[config.mk]
export PLATFORM = asap7
export DESIGN_NAME = arith_share_arbiter
export DESIGN_NICKNAME = d
export VERILOG_FILES = /design/src/rtl/arith_ctrl_pkg.sv /design/src/rtl/arith_compare_top.sv /design/src/rtl/arith_share_arbiter.sv
export SDC_FILE = /design/constraint.sdc
export NUM_CORES = 1
export LEC_CHECK = 0
export ABC_AREA = 1
export BUFFER_PORTS_ARGS = -buffer_cell BUFx2_ASAP7_75t_R
export CAP_MARGIN = 20
export CORE_ASPECT_RATIO = 0.5
export CORE_UTILIZATION = 52
export CORNER = TC
export CTS_CLUSTER_SIZE = 16
export DETAILED_ROUTE_END_ITERATION = 8
export PLACE_DENSITY = 0.77
export SLEW_MARGIN = 30
export SYNTH_ARGS = -nofsm -noshare
export SYNTH_HDL_FRONTEND = slang
export SYNTH_HIERARCHICAL = 1
export SYNTH_MINIMUM_KEEP_SIZE = 0
export SYNTH_SLANG_ARGS = --single-unit
[constraint.sdc]
# times in ps, capacitances in fF
create_clock -name clk -period 460 [get_ports clk]
set_input_delay 92 -clock clk [delete_from_list [all_inputs] [get_ports clk]]
set_output_delay 92 -clock clk [all_outputs]
set_load 1 [all_outputs]
[src/rtl/arith_ctrl_pkg.sv]
// arith_ctrl_pkg: op encodings, FSM states and flag bit positions shared by the arbiter and datapath
package arith_ctrl_pkg;
  localparam logic [1:0] OP_ADD = 2'b00;
  localparam logic [1:0] OP_SUB = 2'b01;
  localparam logic [1:0] OP_CMP = 2'b10;
  localparam logic [1:0] OP_NOP = 2'b11;
  localparam int FLAG_GT = 2;
  localparam int FLAG_EQ = 1;
  localparam int FLAG_LT = 0;
  typedef enum logic [1:0] {
    ST_IDLE = 2'd0,
    ST_EXEC = 2'd1,
    ST_RESP = 2'd2
  } state_t;
endpackage

[src/rtl/arith_compare_top.sv]
// arith_compare_top: combinational 4-bit add/subtract/compare datapath with compare flags
module arith_compare_top
  import arith_ctrl_pkg::*;
(
  input  logic [3:0] i_a,
  input  logic [3:0] i_b,
  input  logic [1:0] i_ctrl,
  output logic [3:0] o_result,
  output logic [2:0] o_flags
);
  // flags are always produced; result is chosen by the op, carry/borrow dropped
  always_comb begin
    o_flags = '0;
    o_flags[FLAG_GT] = i_a > i_b;
    o_flags[FLAG_EQ] = i_a == i_b;
    o_flags[FLAG_LT] = i_a < i_b;
    o_result = i_ctrl == OP_ADD ? i_a + i_b :
               i_ctrl == OP_SUB ? i_a - i_b :
               i_ctrl == OP_CMP ? {1'b0, o_flags} : 4'd0;
  end
endmodule

[src/rtl/arith_share_arbiter.sv]
// arith_share_arbiter: round-robin sharing of one arithmetic datapath between two requesters
module arith_share_arbiter
  import arith_ctrl_pkg::*;
(
  input  logic       clk,
  input  logic       rst,
  input  logic [1:0] req_valid,
  output logic [1:0] req_ready,
  input  logic [3:0] req0_a,
  input  logic [3:0] req0_b,
  input  logic [1:0] req0_op,
  input  logic [3:0] req1_a,
  input  logic [3:0] req1_b,
  input  logic [1:0] req1_op,
  output logic       rsp_valid,
  input  logic       rsp_ready,
  output logic       rsp_id,
  output logic [3:0] rsp_result,
  output logic [2:0] rsp_flag,
  output logic       busy,
  output logic [7:0] done_count
);
  state_t     r_state;
  state_t     w_next;
  logic       r_last_grant;
  logic [3:0] r_a;
  logic [3:0] r_b;
  logic [1:0] r_op;
  logic       r_id;
  logic       w_sel;
  logic [3:0] w_result;
  logic [2:0] w_flags;

  arith_compare_top u_dp (
    .i_a      (r_a),
    .i_b      (r_b),
    .i_ctrl   (r_op),
    .o_result (w_result),
    .o_flags  (w_flags)
  );

  assign w_sel     = req_ready[1];
  assign rsp_valid = r_state == ST_RESP;
  assign busy      = r_state != ST_IDLE;

  // state register
  always_ff @(posedge clk) begin
    if (rst) r_state <= ST_IDLE;
    else r_state <= w_next;
  end

  // grant only in IDLE; the requester not granted last time wins a tie
  always_comb begin
    req_ready = '0;
    w_next = r_state;
    unique case (r_state)
      ST_IDLE: begin
        req_ready[0] = req_valid[0] & (~req_valid[1] | r_last_grant);
        req_ready[1] = req_valid[1] & (~req_valid[0] | ~r_last_grant);
        w_next = |(req_valid & req_ready) ? ST_EXEC : ST_IDLE;
      end
      ST_EXEC: w_next = ST_RESP;
      ST_RESP: w_next = rsp_ready ? ST_IDLE : ST_RESP;
      default: w_next = ST_IDLE;
    endcase
  end

  // operand capture on grant, response capture in EXEC, completion counting
  always_ff @(posedge clk) begin
    if (rst) begin
      r_last_grant <= 1'b1;
      r_a          <= '0;
      r_b          <= '0;
      r_op         <= OP_NOP;
      r_id         <= 1'b0;
      rsp_id       <= 1'b0;
      rsp_result   <= '0;
      rsp_flag     <= '0;
      done_count   <= '0;
    end else begin
      if (r_state == ST_IDLE && |req_ready) begin
        r_id         <= w_sel;
        r_last_grant <= w_sel;
        r_a          <= w_sel ? req1_a : req0_a;
        r_b          <= w_sel ? req1_b : req0_b;
        r_op         <= w_sel ? req1_op : req0_op;
      end
      if (r_state == ST_EXEC) begin
        rsp_id     <= r_id;
        rsp_result <= w_result;
        rsp_flag   <= w_flags;
      end
      if (rsp_valid && rsp_ready) done_count <= done_count + 8'd1;
    end
  end
endmodule
==> metrics.cfg, run 1 <==
[setup_path]
cp.required_ps=368
crit_path_cell_trace=AND2x4 > INVx2 > NOR2x2 > BUFx2
worst_setup_start_kind=register
r2r_slack_ps=185
crit-reg2reg-launch=r_b[0]
critPathArrivalTime_ps=239
worst-path-buf-inv=2
ff2ff_path_depth=9
timing.rr.end=rsp_result[2]
worst_path_max_delay_cell=DFFHQNx1_ASAP7_75t_R
path_class=register to output pin
critical_path.endpoint_type=output pin
crit_path_max_incr_delay_ps=77
worst_path_dominant_cell_family=flip-flops
critPathMaxFanout=10

[placement]
place.port_buffers=44
hpwl_after_detailed_placement_um=372.4
routabilityCongestion=0.4971
detailed_place.area_um2=32.89

[job]
max_capacitance_violation_count=0

[sta]
final-hold-violation-count=0
layout_worst_path_cycle_share_pct=72.03
setup_tns_ps=0
max-slew-margin-rel_pct=54.41
whs_ps=62.68
finClkSkew_ps=3.748
slew_viol_final=0
worstMarginPinSlew_ps=145.9
max_freq_mhz=3018
min_period_ps=331.3
rsz_0062_raised_after_global_routing=no
setup_viol=0

[worst_hold_path]
min_path_cells=1
holdCritPathClass=register to register
holdCritStartpoint=done_count[3]
min_delay_worst_endpoint=done_count[3]

[power]
p_per_area_nw_per_um2=6481
worst_ir_drop_vdd_mv=2.392
leakage_power_total_nw=26.14
p_total_mw=0.2163

[cells_and_area]
area_growth_pct=13.99
num-nets-final=331
antenna_cells_inserted=0
final_cell_area_um2=33.37
mostFrequentLayoutCell=INVx1_ASAP7_75t_R
mostFrequentLayoutCells=INVx1_ASAP7_75t_R (65), BUFx2_ASAP7_75t_R (49), NAND2x1_ASAP7_75t_R (36)
drive_above_1_share_pct=25.91
finish.utilization_pct=61.47

[clock_network]
clockRootBuffer=BUFx2_ASAP7_75t_R
cts_hold_buffers_added=0
insertion_delay_ps=50
clockBufferDepth=2
tritoncts=done
clkTransAtPathRegs_ps=27
post-cts-setup-buffer-count=0
tritoncts.num_buffers=5
cts.sinks=30
cts-htree-levels=2
postCtsResizedCells=0

[logic_synthesis]
syn_area_um2=29.28
synthesis.area_per_instance_um2=0.1135
synth.ff_latch_count=30
postSynthCellCount=258
synthArstFlopShare_pct=0
synth.distinct_cells=27
yosys_warnings=33
dominantRegCellSynth=DFFHQNx1_ASAP7_75t_R
ys_seq_area_share_pct=29.88
synth_nets=287

[floorplanning]
floorplan.io_pins=45
starting_utilization_of_the_core_area_pct=53.92
die_h_um=7.306
floorplan.die_area_um2=92.14
core_area_um2=54.30
row_count=19
horizontal_die_dimension_um=12.61

[detailed_routing]
drc=0
drt_iter0_drc=38
drtAntennaViolNets=0
via_per_inst=5.826
detailroute.via_count=1975
finalWirelength_um=436
drt_pre_antenna_iters=2
routed_wire_length_per_instance_um=1.286

[global_route]
grt_pass1_vias=2023
globalRoutem4Util_pct=2.733
first_pass_grt_wire_length_um=804
grt_util_all_layers_pct=6.544
grtUsagem3_pct=13.19
top_usage_layer=M2
globalRoute.totalOverflow=0
grt_max_degree=18
m2_usage_pct=13.48

[run_status]
result_of_the_run=finished clean

-- kinds of logic (layout without fill, tap and decap cells) --
kind of cell    count (synthesis)  count (layout)  synth area share, %
buf+inv                        76             119                13.05
fa+ha+maj                       4               4                2.789
simple gates                   86              86                28.34
compound gates                 56              56                22.66
flops                          30              30                29.88
xor+xnor                        6               6                3.287
-- how the worst max path moves through the flow --
stage | from | slack, ps | to | cells past startpoint
global placement | req_valid[0] | 157 | req_ready[1] | 5
floorplan | r_b[0] | 195 | rsp_result[2] | 9
global route | r_state[1] | 120 | req_ready[1] | 4
finish | r_state[1] | 129 | req_ready[1] | 4
CTS | r_state[1] | 127 | req_ready[1] | 4
detailed placement | req_valid[0] | 153 | req_ready[1] | 5
-- per-stage QoR --
stage               worst slack, ps  cells
floorplan                     195.5    258
global placement              156.7    333
detailed placement            153.2    333
CTS                           126.6    339
global route                  119.7    339
finish                        128.7    339
-- worst reg2reg max path, stage delays in order (launching register included) --
cell	delay, ps
DFFHQNx1_ASAP7_75t_R	53
INVx1_ASAP7_75t_R	20
INVx1_ASAP7_75t_R	16
NOR2x1_ASAP7_75t_R	14
FAx1_ASAP7_75t_R	37
FAx1_ASAP7_75t_R	52
INVx1_ASAP7_75t_R	17
AOI22x1_ASAP7_75t_R	19
OAI21x1_ASAP7_75t_R	13
OA211x2_ASAP7_75t_R	32
-- area by class of cell --
cell class,instances,area (um^2)
Fill cell,313,20.92
Sequential cell,30,8.748
Multi-Input combinational cell,152,16.71
Tap cell,38,1.108
Clock buffer,6,0.4811
Timing Repair Buffer,44,3.208
Inverter,69,3.120
-- sequential cells by signal (all words and copies together), names as in the netlist --
register	cells
done_count	8
r_a	4
r_b	4
rsp_result	4
rsp_flag	3
r_op	2
r_state	2
r_id	1
r_last_grant	1
rsp_id	1
-- power breakdown --
part	switching [mW]	total, mW	leakage, nW	internal, mW
logic	0.0513	0.0848	19.0	0.0335
registers	0.00406	0.0917	6.68	0.0876
clock network	0.0247	0.0398	0.477	0.0151
total	0.0801	0.216	26.1	0.136
-- layer usage --
| metal | vias up | wire [um] |
|---|---|---|
| M1 | 857 | - |
| M2 | 1011 | 179 |
| M3 | 76 | 200 |
| M4 | 31 | 31 |
| M5 | 0 | 24 |
| M6 | 0 | 0 |
| M7 | - | 0 |
-- cells in the mapped netlist, types with 2 or more instances --
cell type / n / area share [%]
INVx1_ASAP7_75t_R: 65 / 9.7
NAND2x1_ASAP7_75t_R: 36 / 11
DFFHQNx1_ASAP7_75t_R: 30 / 30
NOR2x1_ASAP7_75t_R: 28 / 8.4
AOI21x1_ASAP7_75t_R: 20 / 8.0
OAI21x1_ASAP7_75t_R: 20 / 8.0
OA211x2_ASAP7_75t_R: 8 / 3.2
BUFx2_ASAP7_75t_R: 6 / 1.5
XOR2x2_ASAP7_75t_R: 5 / 2.7
AND3x1_ASAP7_75t_R: 4 / 1.2
FAx1_ASAP7_75t_R: 4 / 2.8
NAND2x2_ASAP7_75t_R: 4 / 2.0
AO21x1_ASAP7_75t_R: 3 / 0.90
INVx2_ASAP7_75t_R: 3 / 0.60
NOR2x2_ASAP7_75t_R: 3 / 1.5
NOR3x1_ASAP7_75t_R: 3 / 1.6
OR3x1_ASAP7_75t_R: 3 / 0.90
AND2x2_ASAP7_75t_R: 2 / 0.60
AOI211x1_ASAP7_75t_R: 2 / 1.2
AOI22x1_ASAP7_75t_R: 2 / 1.0
No activity file was read; power rests on OpenSTA's default activity.
==> inputs of run 2 (changes only) <==
--- a/config.mk
+++ b/config.mk
@@ -5,7 +5,7 @@
 export SDC_FILE = /design/constraint.sdc
 export NUM_CORES = 1
 export LEC_CHECK = 0
-export ABC_AREA = 1
+export ABC_AREA = 0
 export BUFFER_PORTS_ARGS = -buffer_cell BUFx2_ASAP7_75t_R
 export CAP_MARGIN = 20
 export CORE_ASPECT_RATIO = 0.5
@@ -13,7 +13,7 @@
 export CORNER = TC
 export CTS_CLUSTER_SIZE = 16
 export DETAILED_ROUTE_END_ITERATION = 8
-export PLACE_DENSITY = 0.77
+export PLACE_DENSITY = 0.78
 export SLEW_MARGIN = 30
 export SYNTH_ARGS = -nofsm -noshare
 export SYNTH_HDL_FRONTEND = slang
==> constraint.sdc (replaced) <==
# times in ps, capacitances in fF
create_clock -name clk -period 340 [get_ports clk]
set_input_delay 68 -clock clk [delete_from_list [all_inputs] [get_ports clk]]
set_output_delay 68 -clock clk [all_outputs]
set_load 1 [all_outputs]
==> metrics.cfg, run 2 <==
[run_status]
result_of_the_run=finished clean

[sta]
max-slew-margin-rel_pct=70.68
setup_tns_ps=0
finClkSkew_ps=4.178
slew_viol_final=0
worstMarginPinSlew_ps=93.81
min_period_ps=329.2
setup_viol=0
max_freq_mhz=3038
final-hold-violation-count=0
rsz_0062_raised_after_global_routing=no
layout_worst_path_cycle_share_pct=96.82

[detailed_routing]
wl_m3_um=210
routed-wl-m4_um=41
routed_wire_length_per_instance_um=1.582
drt_iter0_drc=35
finalWirelength_um=443
drc=0
drtAntennaViolNets=0
via_per_inst=6.543
detail_route.wirelength.m2_um=169
drt_pre_antenna_iters=2
detailroute.via_count=1832

[clock_network]
tritoncts.num_buffers=5
postCtsResizedCells=0
tritoncts=done
cts.sinks=30
insertion_delay_ps=51
clockBufferDepth=2
cts_hold_buffers_added=0
post-cts-setup-buffer-count=0
clkTransAtPathRegs_ps=28
cts-htree-levels=2
clockRootBuffer=BUFx2_ASAP7_75t_R

[logic_synthesis]
synth.top_cells.by_count=INVx1_ASAP7_75t_R (39), DFFHQNx1_ASAP7_75t_R (30), OA211x2_ASAP7_75t_R (17), OR3x1_ASAP7_75t_R (16), AO21x1_ASAP7_75t_R (12)
synth.area.top_cells=DFFHQNx1_ASAP7_75t_R (35%), OA211x2_ASAP7_75t_R (8.0%), INVx1_ASAP7_75t_R (6.9%), OR3x1_ASAP7_75t_R (5.7%), AO21x1_ASAP7_75t_R (4.2%)
yosysMostFrequentCell=INVx1_ASAP7_75t_R
synth.distinct_cells=34
synthesis.area_per_instance_um2=0.1220
dominantRegCellSynth=DFFHQNx1_ASAP7_75t_R
yosys_warnings=33
synthArstFlopShare_pct=0
postSynthCellCount=203
netlist.area_leader.share_pct=35.34
synth_nets=232
syn_area_um2=24.76
ys_seq_area_share_pct=35.34
synth.ff_latch_count=30
cell_type_contributing_the_most_total_cell_area_after_synthesis=DFFHQNx1_ASAP7_75t_R

[power]
leakage_power_total_nw=24.85
p_per_area_nw_per_um2=10220
p_total_mw=0.2945
worst_ir_drop_vdd_mv=3.010

[setup_path]
crit_path_cell_trace=AND3x2 > OAI21x1 > INVx4 > BUFx2
ff2ff_path_depth=8
critPathArrivalTime_ps=261
critical_path.endpoint_type=output pin
path_class=register to output pin
cp.required_ps=272
crit_path_max_incr_delay_ps=77
worst_path_max_delay_cell=DFFHQNx2_ASAP7_75t_R
worst_setup_start_kind=register
critPathMaxFanout=13

[floorplanning]
row_count=17
core_area_um2=44.61
floorplan.io_pins=45
horizontal_die_dimension_um=11.76
starting_utilization_of_the_core_area_pct=55.49
floorplan.die_area_um2=80.88
die_h_um=6.879

[cells_and_area]
largest-register=done_count
mostFrequentLayoutCells=BUFx2_ASAP7_75t_R (50), INVx1_ASAP7_75t_R (39), DFFHQNx1_ASAP7_75t_R (28)
antenna_cells_inserted=0
area_growth_pct=16.43
num-nets-final=274
drive_above_1_share_pct=44.31
largest_register_ffs=8
final_cell_area_um2=28.82
layoutNonFillerInstCount=280
mostFrequentLayoutCell=BUFx2_ASAP7_75t_R
finish.utilization_pct=64.61

[placement]
dpl.cell_count=272
routabilityCongestion=0.5071
hpwl_after_detailed_placement_um=344
place.port_buffers=44
detailed_place.area_um2=28.04

[global_route]
grt_pass1_vias=1822
grt_max_degree=25
first_pass_grt_wire_length_um=741
globalRoute.totalOverflow=0
grt_util_all_layers_pct=6.984

[worst_hold_path]
holdCritPathClass=input port to register
min_path_cells=2

[job]
max_capacitance_violation_count=0

-- run 2: cells by family (layout without fill, tap and decap cells) --
| family | count (synthesis) | in the layout | synth area share [%] |
|---|---|---|---|
| fa+ha+maj | 6 | 6 | 4.358 |
| flops | 30 | 30 | 35.34 |
| buf+inv | 56 | 99 | 12.84 |
| compound gates | 51 | 51 | 22.79 |
| xor+xnor | 5 | 5 | 3.357 |
| simple gates | 55 | 55 | 21.32 |
-- run 2: area by class of cell --
class / count / area [um^2]
fill: 249 / 15.79
multi-input combinational: 117 / 12.83
sequential: 30 / 8.777
timing repair buffer: 46 / 3.383
inverter: 45 / 2.085
tap: 34 / 0.9914
clock buffer: 8 / 0.7582
-- run 2: through the flow --
step           setup WS, ps  hold WS, ps
6_report              10.82        39.61
5_1_grt              0.7722        38.17
4_1_cts               3.106        39.11
3_5_place_dp          42.29        56.21
3_3_place_gp          49.57        56.10
2_1_floorplan         54.41        54.05
-- run 2: final timing paths --
| path | start | end | slack, ps |
|---|---|---|---|
| max | r_state[1] | req_ready[1] | 11 |
| min | rst | r_state[1] | 40 |
| max reg2reg | r_a[0] | rsp_result[2] | 40 |
| min reg2reg | done_count[4] | done_count[4] | 55 |
-- run 2: critical path, delay by kind of cell, from the launching register on --
family                 cells  cell delay (ps)
buffers and inverters      2               56
DFF                        1               77
and+or+nand+nor            1               37
AOI/OAI and AO/OA          1               36
-- run 2: metal layers --
layer	GRT usage, %	vias up	share of wire, %
M1	-	751	-
M2	13.92	964	38
M3	13.78	86	47
M4	3.192	31	9.3
M5	3.321	0	5.0
M6	0	0	0
M7	0	-	0
-- run 2: power by group --
part / switching, mW / internal [mW]
logic: 0.0511 / 0.0491
clock network: 0.0359 / 0.0353
registers: 0.00455 / 0.118
total: 0.0916 / 0.203
==> inputs of run 3 (changes only) <==
--- a/config.mk
+++ b/config.mk
@@ -8,12 +8,13 @@
 export ABC_AREA = 0
 export BUFFER_PORTS_ARGS = -buffer_cell BUFx2_ASAP7_75t_R
 export CAP_MARGIN = 20
-export CORE_ASPECT_RATIO = 0.5
-export CORE_UTILIZATION = 52
+export CELL_PAD_IN_SITES_DETAIL_PLACEMENT = 0
+export CELL_PAD_IN_SITES_GLOBAL_PLACEMENT = 1
+export CORE_UTILIZATION = 42
 export CORNER = TC
 export CTS_CLUSTER_SIZE = 16
 export DETAILED_ROUTE_END_ITERATION = 8
-export PLACE_DENSITY = 0.78
+export PLACE_DENSITY_LB_ADDON = 0.1
 export SLEW_MARGIN = 30
 export SYNTH_ARGS = -nofsm -noshare
 export SYNTH_HDL_FRONTEND = slang
==> metrics.cfg, run 3 (same netlist as run 2, synthesis figures left out) <==
[run_status]
result_of_the_run=finished clean

[global_route]
grt_util_all_layers_pct=6.375
globalRoutem4Util_pct=3.559
grt_max_degree=19
m2_usage_pct=14.49
grtUsagem3_pct=11.18
globalRoute.totalOverflow=0
first_pass_grt_wire_length_um=741
top_usage_layer=M2
grt_pass1_vias=1742

[floorplanning]
floorplan.die_area_um2=93.64
floorplan.io_pins=45
core_area_um2=57.56
horizontal_die_dimension_um=9.677
starting_utilization_of_the_core_area_pct=43.01
die_h_um=9.677
row_count=28

[detailed_routing]
drt_iter0_drc=26
detail_route.wirelength.m2_um=194
via_per_inst=6.129
wl_m3_um=201
drtAntennaViolNets=0
routed-wl-m4_um=48
drt_pre_antenna_iters=2
finalWirelength_um=462
detailroute.via_count=1851
drc=0
routed_wire_length_per_instance_um=1.530

[sta]
setup_viol=0
max_freq_mhz=3088
finClkSkew_ps=5.168
layout_worst_path_cycle_share_pct=95.26
max-slew-margin-rel_pct=71.12
rsz_0062_raised_after_global_routing=no
whs_ps=37.25
setup_tns_ps=0
setup_slack_ps=16.11
worstMarginPinSlew_ps=92.40
min_period_ps=323.9
slew_viol_final=0
final-hold-violation-count=0

[clock_network]
clockBufferDepth=2
post-cts-setup-buffer-count=0
clockRootBuffer=BUFx2_ASAP7_75t_R
tritoncts.num_buffers=5
cts.sinks=30
cts-htree-levels=2
tritoncts=done
cts_hold_buffers_added=0
insertion_delay_ps=52
postCtsResizedCells=0
clkTransAtPathRegs_ps=33

[cells_and_area]
largest_register_ffs=8
mostFrequentLayoutCell=BUFx2_ASAP7_75t_R
layoutNonFillerInstCount=302
area_growth_pct=19.55
layout.filler_cells=337
largest-register=done_count
num-nets-final=274
mostFrequentLayoutCells=BUFx2_ASAP7_75t_R (49), INVx1_ASAP7_75t_R (39), DFFHQNx1_ASAP7_75t_R (29)
drive_above_1_share_pct=43.90
final_cell_area_um2=29.60
antenna_cells_inserted=0

[setup_path]
ff2ff_path_depth=8
critPathMaxFanout=13
cp.required_ps=272
path_class=register to output pin
worst_setup_start_kind=register
critical_path.endpoint_type=output pin
critPathArrivalTime_ps=256

[placement]
dpl_worst_slack_ps=46.22
detailed_place.area_um2=28.74
dpl.cell_count=294
place.port_buffers=44
hpwl_after_detailed_placement_um=355.8
routabilityCongestion=0.5406

[power]
leakage_power_total_nw=25.08
p_per_area_nw_per_um2=10220
worst_ir_drop_vdd_mv=2.952

[worst_hold_path]
min_path_cells=2
holdCritPathClass=input port to register

[job]
max_capacitance_violation_count=0

[run 3: changes by cell type in the layout (fill, tap and decap cells not counted), sizes merged]
cell,before,now
BUF,54,53
INV,45,46
[run 3: worst max-delay path, cell delays in order, from the launching register on]
cell and delay [ps]:
DFFHQNx2_ASAP7_75t_R 75, AND3x2_ASAP7_75t_R 36, OAI21x1_ASAP7_75t_R 35, INVx4_ASAP7_75t_R 30, BUFx2_ASAP7_75t_R 27
[run 3: worst paths after layout]
kind	end	start	slack, ps
setup / recovery	req_ready[1]	r_state[0]	16
hold / removal	r_state[1]	rst	37
setup reg to reg	rsp_result[2]	r_a[0]	47
hold reg to reg	done_count[4]	done_count[4]	55
[run 3: layer usage]
metal	share of wire (%)	up-vias
M7	0	-
M6	0	0
M5	3.9	0
M4	10	28
M3	44	89
M2	42	981
M1	-	753
[run 3: power breakdown]
part           total, mW  switching (mW)  internal (mW)
clock network     0.0794          0.0387         0.0407
registers          0.122         0.00392          0.118
logic              0.101          0.0515         0.0493
total              0.302          0.0941          0.208
[run 3: layout make-up]
class,instances,area [um^2],area share (%)
Clock buffer,7,0.7727,2.611
Inverter,45,2.085,7.044
Clock inverter,1,0.07290,0.2463
Sequential cell,30,8.763,29.61
Tap cell,56,1.633,5.517
Multi-Input combinational cell,117,12.83,43.35
Timing Repair Buffer,46,3.441,11.63
[run 3: metrics by stage]
step                utilization [%]  power (mW)
finish                        51.42      0.3024
global route                  51.42      0.3136
CTS                           51.39      0.3051
detailed placement            49.92      0.2282
global placement              49.92      0.2282
floorplan                         -      0.2146
